File: config.mk
export PLATFORM = asap7
export DESIGN_NAME = fft_result_serializer
export DESIGN_NICKNAME = d
export VERILOG_FILES = /design/src/rtl/fft_result_serializer.sv
export SDC_FILE = /design/constraint.sdc
export NUM_CORES = 1
export LEC_CHECK = 0
export ABC_AREA = 1
export BUFFER_PORTS_ARGS = -buffer_cell BUFx2_ASAP7_75t_R
export CAP_MARGIN = 25
export CORE_MARGIN = 1.5
export CORE_UTILIZATION = 40
export CORNER = TC
export DETAILED_ROUTE_END_ITERATION = 10
export PLACE_DENSITY = 0.59
export REMOVE_ABC_BUFFERS = 1
export SETUP_SLACK_MARGIN = 30.0
export SYNTH_ARGS = -nofsm -noshare
export SYNTH_HDL_FRONTEND = slang
export SYNTH_SLANG_ARGS = --single-unit
File: constraint.sdc
# times in ps, capacitances in fF
create_clock -name clk_1 -period 345 [get_ports clk_1]
set_input_delay 17.25 -clock clk_1 [delete_from_list [all_inputs] [get_ports clk_1]]
set_output_delay 17.25 -clock clk_1 [all_outputs]
set_load 0.5 [all_outputs]
File: src/rtl/fft_result_serializer.sv
// -----------------------------------------------------------------------------
// fft_result_serializer
//
// Consumer end of the 8-point radix-2 pipelined FFT datapath. Each handshake
// captures one frame of eight parallel W-bit results into a two-bank
// ping-pong store. Frames are then streamed out one word per clock over a
// valid/ready interface. The output can be reordered from the datapath's
// bit-reversed order into natural order.
//
// Parameters:
//   W        width of each result word
//   BIT_REV  1: output index i carries stored word bitrev3(i); 0: stored order
//
// Ports:
//   clk_1     system clock, rising edge
//   rst       asynchronous active-high reset
//   par_in    frame, word k at par_in[k*W +: W]
//   in_valid  par_in holds a complete frame
//   in_ready  a bank is free (depends on registered state only)
//   s_data    current serial word (0 while s_valid is low)
//   s_idx     output index of s_data within the frame
//   s_valid   s_data/s_idx/s_last are valid
//   s_ready   sink accepts the current word
//   s_last    high with output index 7
//   frame_cnt (FRAME_CNT_EN only) count of completed frames, wraps at 16 bits
//
// Optional feature: define FRAME_CNT_EN to add the frame_cnt output.
// -----------------------------------------------------------------------------
module fft_result_serializer #(
    parameter int W       = 8,
    parameter bit BIT_REV = 1'b1
) (
    input  logic           clk_1,
    input  logic           rst,
    input  logic [8*W-1:0] par_in,
    input  logic           in_valid,
    output logic           in_ready,
    output logic [W-1:0]   s_data,
    output logic [2:0]     s_idx,
    output logic           s_valid,
    input  logic           s_ready,
    output logic           s_last
`ifdef FRAME_CNT_EN
    ,
    output logic [15:0]    frame_cnt
`endif
);

    logic [W-1:0] bank_q [2][8];
    logic [W-1:0] bank_d [2][8];
    logic [1:0]   full_q;
    logic [1:0]   full_d;
    logic         wr_bank_q;
    logic         wr_bank_d;
    logic         rd_bank_q;
    logic         rd_bank_d;
    logic [2:0]   rd_cnt_q;
    logic [2:0]   rd_cnt_d;
    logic [2:0]   rd_pos_s;
    logic         accept_s;
    logic         xfer_s;
`ifdef FRAME_CNT_EN
    logic [15:0]  frame_cnt_q;
    logic [15:0]  frame_cnt_d;
`endif

    function automatic logic [2:0] bitrev3(input logic [2:0] i);
        return {i[0], i[1], i[2]};
    endfunction

    assign accept_s = in_valid & in_ready;
    assign xfer_s   = s_valid & s_ready;

    // Output side: muxed straight from the bank registers, zeroed while idle.
    always_comb begin
        in_ready = ~full_q[wr_bank_q];
        s_valid  = full_q[rd_bank_q];
        s_idx    = rd_cnt_q;
        rd_pos_s = BIT_REV ? bitrev3(rd_cnt_q) : rd_cnt_q;
        if (s_valid) begin
            s_data = bank_q[rd_bank_q][rd_pos_s];
            s_last = (rd_cnt_q == 3'd7);
        end else begin
            s_data = {W{1'b0}};
            s_last = 1'b0;
        end
    end

    // Next-state: accept and transfer always touch different banks, because
    // accept needs full[wr_bank]=0 and transfer needs full[rd_bank]=1.
    always_comb begin
        bank_d    = bank_q;
        full_d    = full_q;
        wr_bank_d = wr_bank_q;
        rd_bank_d = rd_bank_q;
        rd_cnt_d  = rd_cnt_q;
        if (accept_s) begin
            for (int k = 0; k < 8; k++) begin
                bank_d[wr_bank_q][k] = par_in[k*W +: W];
            end
            full_d[wr_bank_q] = 1'b1;
            wr_bank_d         = ~wr_bank_q;
        end else begin
            wr_bank_d = wr_bank_q;
        end
        if (xfer_s) begin
            if (rd_cnt_q == 3'd7) begin
                rd_cnt_d          = 3'd0;
                full_d[rd_bank_q] = 1'b0;
                rd_bank_d         = ~rd_bank_q;
            end else begin
                rd_cnt_d = rd_cnt_q + 3'd1;
            end
        end else begin
            rd_cnt_d = rd_cnt_q;
        end
    end

    // State registers; reset discards any partially streamed frame.
    always_ff @(posedge clk_1 or posedge rst) begin
        if (rst) begin
            for (int b = 0; b < 2; b++) begin
                for (int k = 0; k < 8; k++) begin
                    bank_q[b][k] <= {W{1'b0}};
                end
            end
            full_q    <= 2'b00;
            wr_bank_q <= 1'b0;
            rd_bank_q <= 1'b0;
            rd_cnt_q  <= 3'd0;
        end else begin
            bank_q    <= bank_d;
            full_q    <= full_d;
            wr_bank_q <= wr_bank_d;
            rd_bank_q <= rd_bank_d;
            rd_cnt_q  <= rd_cnt_d;
        end
    end

`ifdef FRAME_CNT_EN
    // Completed-frame count: bumps on the transfer of the last word.
    always_comb begin
        if (xfer_s && s_last) begin
            frame_cnt_d = frame_cnt_q + 16'd1;
        end else begin
            frame_cnt_d = frame_cnt_q;
        end
    end

    // Frame counter register.
    always_ff @(posedge clk_1 or posedge rst) begin
        if (rst) begin
            frame_cnt_q <= 16'd0;
        end else begin
            frame_cnt_q <= frame_cnt_d;
        end
    end

    assign frame_cnt = frame_cnt_q;
`endif

endmodule

==> summary.txt, run 1 <==
Die
  • Row count: 59
  • I/O pin count: 82
  • Die X: 19.3 um
  • Initial Utilization: 40.9%
  • Die Y: 19.3 um
  • Core area: 258 um2
  • DIE AREA: 371 um2

Drt
  • DRT Pass-1 Iters: 3
  • WL M3: 1.21 mm
  • DR WL M4: 140 um
  • Wire length per cell: 1.82 um
  • DRC marker count from the first detailed-route iteration: 133
  • Post-route ant nets: 0
  • Via Count: 8169
  • DRC: 0
  • DR vias/cell: 6.12
  • Total wire length: 2.43 mm
  • WL M2: 982 um

Critical path
  • CP max FO: 8
  • R2R setup slack: 38 ps
  • Reg2reg start: wr_bank_q
  • End of the worst register-to-register path: bank_q[4]
  • CP Launch Type: register
  • Crit path DAT: 314 ps
  • Worst Reg-to-Reg Cells: 6
  • Worst EP required: 328 ps
  • Crit. End Element: output pin
  • CP Class: reg2out

Layout
  • Area Overhead vs Synth: 39.0%
  • Share of layout cells above drive strength 1: 37.2%
  • Finished Core Util: 56.9%
  • Finished layout cell area: 147 um2
  • Most frequent cells in the layout: BUFx2, NOR2x1, AO21x1, DFFASRHQNx1, TIEHIx1
  • Ant. Diodes: 0
  • Most common cell after layout, fill and taps aside: BUFx2
  • Final nets: 1271

Yosys
  • Flops & latches, synth: 135
  • Ranking of synthesized cells by area: DFFASRHQNx1, NOR2x1, AO21x1, AOI21x1, OAI21x1
  • YS warnings: 1
  • Seq/Total Area, Yosys: 48.4%
  • Yosys cell types: 21
  • Syn Area/Cell: 0.148 um2
  • Dominant cell type by area after synthesis: DFFASRHQNx1
  • Syn Inst Count: 716
  • Synth top area share: 48.4%
  • Netlist Area Pre-Place: 106 um2

Global routing
  • Global-route wire length before repair: 3.80 mm
  • Gr usage total: 7.93%
  • Vias in the first global route: 7639
  • Grt ovf: 0
  • Pin count of the biggest net entering global routing: 71

Placement
  • GP Congestion: 0.535
  • Placement Setup Slack: 61.3 ps
  • DP HPWL: 1.43 mm
  • Dpl cell area: 118 um2
  • Port Buf Inserts: 81

STA
  • Slew headroom: 37.0%
  • Min Tclk post-route: 331 ps
  • Period Utilization, post-route: 96.0%
  • Worst Max-Slew Pin Slew: 201 ps
  • Setup ws final: 13.8 ps
  • Final hold slack: 4.93 ps
  • Hold Fails Final Rpt: 0
  • Final Skew: 5.17 ps
  • Setup Viol. Count Final: 0
  • RSZ-0062 raised after global routing: yes
  • Max Clk Rate: 3020 MHz
  • Final setup TNS: 0 ps
  • Final count of pins violating max slew: 0

Hold path
  • Hold Crit Class: in2reg
  • Critical hold path startpoint: par_in[15]
  • Min-Delay Path Depth: 5
  • WHS Endpoint: bank_q[55]

Power and ir drop
  • Leak: 0.0973 uW
  • VDD IR max: 0.00678 V
  • PD cells: 21200 nW/um2

CTS
  • Clk slew on worst S/H paths: 17 ps
  • CTS tree: built
  • Sinks on Clock Net: 135
  • Clk buf depth: 2
  • CTS H-Tree Depth: 4
  • Worst skew pair latency: 83 ps
  • CTS root buf: BUFx4
  • TritonCTS buffer count: 17

Job
  • Max Cap Viol: 0

Status
  • Status: finished clean
## routing by layer
| layer | share of wire [%] | vias to the layer above | GRT usage, % |
|---|---|---|---|
| M1 | - | 3193 | - |
| M2 | 40 | 4567 | 18.6 |
| M3 | 50 | 337 | 16.3 |
| M4 | 5.8 | 72 | 1.28 |
| M5 | 3.6 | 0 | 2.50 |
| M6 | 0 | 0 | 0 |
| M7 | 0 | - | 0 |
## worst max-delay path, stage by stage (launching register included)
cell and delay, ps:
DFFASRHQNx1 65, BUFx6f 30, INVx8 15, BUFx12f 22
NOR2x2 14, OAI21x1 17, AOI21x1 12, NOR2x1 16
AOI21x1 10, BUFx3 19
## report_power, final
| group | leakage [uW] | switching (uW) | internal [uW] |
|---|---|---|---|
| sequential | 0.0234 | 204 | 802 |
| combinational | 0.0664 | 835 | 796 |
| clock | 0.00745 | 207 | 263 |
## cell type report
class / count / area [um2]
clock buffers: 21 / 4.13
flip-flops and latches: 135 / 51.2
fillers: 1486 / 111
inverters: 34 / 1.76
clock inverters: 11 / 1.08
repair inverters: 1 / 0.0583
multi-input cells: 495 / 48.5
well taps: 118 / 3.44
tie cells: 135 / 5.90
repair buffers: 384 / 30.8
## cells in the mapped netlist
cell,n
AND3x1,2
INVx3,2
BUFx3,16
XOR2x2,2
INVx1,28
OA21x2,1
BUFx2,21
BUFx6f,13
AOI21x1,88
NOR2x1,174
AOI22x1,2
BUFx12f,1
NOR2x2,1
OAI21x1,48
NAND2x1,28
INVx2,4
AO21x1,138
TIEHIx1,1
AND2x2,9
DFFASRHQNx1,135
NAND2x2,2
## worst max path at each step
stage | from | endpoint | depth (start not counted)
6_report | rd_bank_q | s_data[6] | 9
5_1_grt | rd_bank_q | s_data[2] | 9
4_1_cts | rd_bank_q | s_data[2] | 9
3_5_place_dp | rd_bank_q | s_data[2] | 6
3_3_place_gp | rd_bank_q | s_data[2] | 6
2_1_floorplan | rd_bank_q | s_data[1] | 6
## stage by stage
step | cells | power, uW
after floorplan | 799 | 2110
after global placement | 1015 | 2320
after detailed placement | 1015 | 2320
after CTS | 1275 | 3070
after global routing | 1334 | 3230
final | 1334 | 3110
## repair_timing
action,4_1_cts,5_1_grt
gates cloned,7,1
hold buffers,213,58
hold endpoints to repair,195,101
gates resized for setup,63,6
setup endpoints to repair,9,9
pin swaps,22,13
setup buffers,8,0
## sequential cells by signal (all words and copies together), names as in the netlist
name / flops
full_q: 2
bank_q: 128
wr_bank_q: 1
rd_bank_q: 1
s_idx: 3
## kinds of logic (layout without fill, tap and decap cells)
logic type / Yosys count / in the layout / share of synthesized area (%)
AOI/OAI and AO/OA: 277 / 277 / 26.8
xor gates and xnor gates: 2 / 2 / 0.304
buffers and inverters: 85 / 451 / 6.34
DFF: 135 / 135 / 48.4
other: 1 / 135 / 0.0414
and+or+nand+nor: 216 / 216 / 18.1
Power figures use the tool's default switching activity.
==> run 2, diff against run 1 <==
--- a/config.mk
+++ b/config.mk
@@ -13,6 +13,7 @@
 export CORNER = TC
 export DETAILED_ROUTE_END_ITERATION = 10
 export PLACE_DENSITY = 0.59
+export RECOVER_POWER = 50
 export REMOVE_ABC_BUFFERS = 1
 export SETUP_SLACK_MARGIN = 30.0
 export SYNTH_ARGS = -nofsm -noshare
==> run 2 against run 1 <==
Compared with the run above: the flow now finishes with violations (capacitance limit, slew limit); clock skew is essentially flat; largest power group unchanged; non-clock buffer count is the same; critical path depth is the same; largest cell class unchanged.
==> summary.txt, run 2 (synthesis gave the netlist of run 1 again) <==
Hold path
  • Hold Crit Class: in2reg
  • Min-Delay Path Depth: 5 (unchanged)

Layout
  • Final nets: 1271 (unchanged)
  • Max reg flops: 128 (unchanged)
  • Most frequent cells in the layout: BUFx2, NOR2x1, AO21x1, DFFASRHQNx1, TIEHIx1
  • Ant. Diodes: 0 (unchanged)
  • Share of layout cells above drive strength 1: 37.1% (-0.082 points)
  • Most common cell after layout, fill and taps aside: BUFx2
  • Top reg by flops: bank_q
  • Area Overhead vs Synth: 38.8%
  • Finished Core Util: 56.8% (-0.085 points)

Status
  • Status: finished, violations left
  • Failing checks: capacitance limit, slew limit

Critical path
  • CP max FO: 8 (unchanged)
  • Crit. End Element: output pin
  • Top cell family by delay on the critical path: buffers and inverters
  • CP Class: reg2out
  • Most frequent CP cell: AOI21x1
  • R2R setup slack: 41 ps (+2 ps)
  • Worst EP required: 328 ps (about the same)
  • Crit path cell chain: BUFx6f, INVx8, BUFx12f, NOR2x2, OAI21x1, AOI21x1, NOR2x1, AOI21x1, BUFx3
  • Critical path buffers and inverters: 4 (unchanged)
  • Critical Path Slowest Stage Cell: DFFASRHQNx1
  • Critical Path Max Stage Delay: 65 ps (about the same)
  • WP depth: 9 (unchanged)
  • Crit path DAT: 314 ps (about the same)
  • CP Launch Type: register
  • Worst Reg-to-Reg Cells: 6 (unchanged)

Die
  • I/O pin count: 82 (unchanged)
  • DIE AREA: 371 um2 (unchanged)
  • Core area: 258 um2 (unchanged)
  • Row count: 59 (unchanged)
  • Initial Utilization: 40.9% (unchanged)
  • Die Y: 19.3 um (unchanged)
  • Die X: 19.3 um (unchanged)

Drt
  • Wire length per cell: 1.82 um (unchanged)
  • DRT Pass-1 Iters: 4 (+1)
  • DRC marker count from the first detailed-route iteration: 140 (+5.3%)
  • DRC: 0 (unchanged)
  • Post-route ant nets: 0 (unchanged)
  • Total wire length: 2.43 mm (unchanged)
  • DR vias/cell: 6.12 (about the same)
  • Via Count: 8170 (+0.012%)

STA
  • Final Skew: 5.21 ps (+0.0408 ps)
  • Final hold slack: 4.20 ps (-0.726 ps)
  • Worst Max-Slew Pin Slew: 486 ps (+285 ps)
  • Hold Fails Final Rpt: 0 (unchanged)
  • Final setup TNS: 0 ps (unchanged)
  • Final count of pins violating max slew: 55 (+55)
  • RSZ-0062 raised after global routing: yes
  • Slew headroom: -51.9% (-89 points)
  • Setup Viol. Count Final: 0 (unchanged)
  • Min Tclk post-route: 331 ps (+0.0423 ps)
  • Max Clk Rate: 3020 MHz (about the same)
  • Period Utilization, post-route: 96.0% (about the same)

CTS
  • Worst skew pair latency: 83 ps (about the same)
  • Sinks on Clock Net: 135 (unchanged)
  • Clk buf depth: 2 (unchanged)
  • Clk slew on worst S/H paths: 18 ps (about the same)
  • CTS tree: built
  • TritonCTS buffer count: 17 (unchanged)
  • CTS H-Tree Depth: 4 (unchanged)
  • CTS root buf: BUFx4

Global routing
  • Gr usage total: 7.93% (unchanged)
  • Vias in the first global route: 7639 (unchanged)
  • Grt ovf: 0 (unchanged)
  • Pin count of the biggest net entering global routing: 71 (unchanged)
  • Global-route wire length before repair: 3.80 mm (unchanged)

Power and ir drop
  • PD cells: 21200 nW/um2 (+0.12%)
  • VDD IR max: 0.00675 V (-0.35%)
  • Leak: 0.0968 uW (-0.48%)

Placement
  • GP Congestion: 0.535 (unchanged)
  • Port Buf Inserts: 81 (unchanged)
  • DP HPWL: 1.43 mm (unchanged)

Job
  • Max Cap Viol: 1 (+1)
## run 2: cell types whose count changed in the layout (fill, tap and decap cells not counted)
cell / before / now
BUFx10: 21 / 20
BUFx3: 19 / 16
INVx1: 27 / 28
INVx4: 8 / 7
BUFx2: 345 / 349
## run 2: report_power, final
part           total [uW]  internal [uW]  switching, uW
clock                 470            263            207
sequential           1010            803            204
combinational        1630            795            835
## run 2: through the flow
| step | instance area, um2 | setup slack, ps | power (uW) | instances |
|---|---|---|---|---|
| 2_1_floorplan | 106 | -513 | 2110 | 799 |
| 3_3_place_gp | 118 | 59.8 | 2320 | 1015 |
| 3_5_place_dp | 118 | 61.3 | 2320 | 1015 |
| 4_1_cts | 142 | 14.7 | 3070 | 1275 |
| 5_1_grt | 147 | -1.54 | 3230 | 1334 |
| 6_report | 147 | 13.8 | 3110 | 1334 |
## run 2: path summary, 6_finish.rpt
path	start	endpoint
setup reg to reg	wr_bank_q	bank_q[4]
setup / recovery	rd_bank_q	s_data[6]
min in group asynchronous	rst	bank_q[103]
hold / removal	par_in[15]	bank_q[55]
max in group asynchronous	rst	bank_q[73]
hold reg to reg	full_q[0]	full_q[0]
## run 2: layer usage
metal / share of wire [%] / up-vias / wire length, um / global-route usage, %
M4: 5.6 / 72 / 136 / 1.28
M5: 3.6 / 0 / 87 / 2.50
M7: 0 / - / 0 / 0
M6: 0 / 0 / 0 / 0
M2: 40 / 4577 / 981 / 18.6
M3: 50 / 328 / 1220 / 16.3
M1: - / 3193 / - / -
## run 2: timing repair
action / in CTS / in global routing
gates cloned: 7 / 1
hold endpoints to repair: 195 / 101
gates resized for setup: 63 / 6
hold buffers: 213 / 58
setup buffers: 8 / 0
setup endpoints to repair: 9 / 9
pin swaps: 22 / 13
## run 2: cell type report
type                            count  area [um2]
Tap cell                          118        3.44
Multi-Input combinational cell    495        48.5
Clock buffer                       21        4.13
Fill cell                        1491         111
Inverter                           34        1.72
Timing Repair inverter              1      0.0583
Sequential cell                   135        51.2
Timing Repair Buffer              384        30.7
Clock inverter                     11        1.08
Tie cell                          135        5.90
## run 2: worst register-to-register path, delay by kind of cell, from the launching register on
kind,cells,stage delay (ps)
AOI/OAI and AO/OA,1,28
buffers and inverters,3,86
DFF,1,65
and+or+nand+nor,2,119
==> run 3, diff against run 2 <==
--- a/config.mk
+++ b/config.mk
@@ -12,7 +12,7 @@
 export CORE_UTILIZATION = 40
 export CORNER = TC
 export DETAILED_ROUTE_END_ITERATION = 10
-export PLACE_DENSITY = 0.59
+export PLACE_DENSITY_LB_ADDON = 0.15
 export RECOVER_POWER = 50
 export REMOVE_ABC_BUFFERS = 1
 export SETUP_SLACK_MARGIN = 30.0
==> run 3 against run 2 <==
Compared with the run above: the run ends with slew limit unresolved; power down 0.70%; sequential cell count unchanged; via count up 0.40%; non-clock buffer count down 13; critical path type is now reg2reg; largest power group unchanged.
==> summary.txt, run 3 (synthesis gave the netlist of run 1 again) <==
Hold path
  • Hold Crit Class: in2reg

CTS
  • CTS root buf: BUFx4
  • CTS H-Tree Depth: 4 (unchanged)
  • Clk slew on worst S/H paths: 17 ps (about the same)
  • TritonCTS buffer count: 17 (unchanged)
  • Clk buf depth: 2 (unchanged)
  • Worst skew pair latency: 84 ps (about the same)
  • CTS tree: built
  • Sinks on Clock Net: 135 (unchanged)

Critical path
  • CP Launch Type: register
  • Crit. End Element: register
  • Worst EP required: 421 ps (+93 ps)
  • CP Class: reg2reg
  • CP max FO: 54 (+46)
  • Crit path DAT: 417 ps (+103 ps)

STA
  • Final Skew: 5.00 ps (-0.205 ps)
  • RSZ-0062 raised after global routing: yes
  • Slew headroom: -28.8% (+23 points)
  • Max Clk Rate: 2930 MHz (-3.0%)
  • Period Utilization, post-route: 99.0% (+2.9 points)
  • Setup Viol. Count Final: 0 (unchanged)
  • Final count of pins violating max slew: 45 (-18%)
  • Min Tclk post-route: 341 ps (+10.2 ps)
  • Worst Max-Slew Pin Slew: 412 ps (-74.1 ps)
  • Hold Fails Final Rpt: 0 (unchanged)

Drt
  • DRT Pass-1 Iters: 3 (-1)
  • Post-route ant nets: 0 (unchanged)
  • Total wire length: 2.48 mm (+2.3%)
  • Via Count: 8203 (+0.40%)
  • DR vias/cell: 6.21 (+1.5%)
  • Wire length per cell: 1.88 um (+3.4%)
  • DRC marker count from the first detailed-route iteration: 157 (+12%)
  • DRC: 0 (unchanged)

Placement
  • GP Congestion: 0.526 (-1.6%)
  • DP HPWL: 1.43 mm (-0.31%)
  • Port Buf Inserts: 81 (unchanged)

Power and ir drop
  • PD cells: 21200 nW/um2 (+0.29%)
  • Leak: 0.0950 uW (-1.9%)
  • VDD IR max: 0.00778 V (+15%)
  • Tot Pwr: 3090 uW (-0.70%)

Layout
  • Final nets: 1258 (-1.0%)
  • Ant. Diodes: 0 (unchanged)
  • Top reg by flops: bank_q
  • Max reg flops: 128 (unchanged)
  • Finished Core Util: 56.3% (-0.56 points)
  • Area Overhead vs Synth: 37.5%
  • Share of layout cells above drive strength 1: 36.0% (-1.1 points)
  • Most frequent cells in the layout: BUFx2, NOR2x1, AO21x1, DFFASRHQNx1, TIEHIx1
  • Most common cell after layout, fill and taps aside: BUFx2

Global routing
  • Global-route wire length before repair: 3.89 mm (+2.2%)
  • Pin count of the biggest net entering global routing: 77 (+8.5%)
  • Gr usage total: 8.18% (+0.25 points)
  • Vias in the first global route: 7633 (-0.079%)
  • Grt ovf: 0 (unchanged)

Die
  • Die Y: 19.3 um (unchanged)
  • Die X: 19.3 um (unchanged)
  • I/O pin count: 82 (unchanged)
  • Row count: 59 (unchanged)
  • DIE AREA: 371 um2 (unchanged)
  • Initial Utilization: 40.9% (unchanged)
  • Core area: 258 um2 (unchanged)

Status
  • Status: finished, violations left
  • Failing checks: slew limit

Job
  • Max Cap Viol: 0 (-1)
-- run 3: final cells by class --
type                       count  area (um2)
clock buffer                  21        4.13
clock inverter                10       0.831
fill                        1494         113
inverter                      34        1.72
multi-input combinational    495        48.2
sequential                   135        51.2
tap                          118        3.44
tie                          135        5.90
timing repair buffer         371        29.7
timing repair inverter         1      0.0583
-- run 3: worst paths after layout --
check                      startpoint          end  slack (ps)  depth (start not counted)
min in group asynchronous         rst   bank_q[61]          85                          5
max in group asynchronous         rst  bank_q[102]          52                          6
min reg2reg                 full_q[0]    full_q[0]          69                          1
min                        par_in[58]   bank_q[66]           4                          5
max reg2reg                 full_q[0]  bank_q[100]           4                          5
max                         full_q[0]  bank_q[100]           4                          5
-- run 3: power breakdown --
part	switching, uW	leakage, uW	internal, uW	total (uW)
clock network	196	0.00707	259	455
logic	832	0.0645	791	1620
registers	204	0.0234	803	1010
-- run 3: routing by layer --
| layer | wire [um] | global-route usage [%] | up-vias |
|---|---|---|---|
| M1 | - | - | 3166 |
| M2 | 1000 | 19.5 | 4591 |
| M4 | 162 | 1.90 | 82 |
| M5 | 85 | 2.10 | 2 |
| M6 | 0 | 0 | 0 |
| M3 | 1230 | 16.5 | 362 |
| M7 | 0 | 0 | - |
-- run 3: per-stage QoR --
stage               setup TNS [ps]  hold WS, ps  cell area, um2  setup slack, ps  std cells
floorplan                   -46083         25.2             106             -513        799
global placement                 0         43.4             118             62.6       1011
detailed placement               0         43.6             118             60.4       1011
CTS                              0        -43.4             142             11.7       1269
global route                 -30.2         1.60             145            -8.14       1320
finish                           0         4.19             145             3.61       1320
-- run 3: repair_timing --
item | CTS | global route
setup buffers | 6 | 1
pin swaps | 6 | 4
gates cloned | 9 | 0
hold endpoints to repair | 188 | 82
hold buffers | 212 | 50
endpoints found under the setup margin | 9 | 9
gates resized for setup | 60 | 5
-- run 3: critical path: stages (launching register included) --
cell         delay [ps]
DFFASRHQNx1          71
AND3x1               34
BUFx2               100
NOR2x1               34
AO21x1               29
BUFx2                20
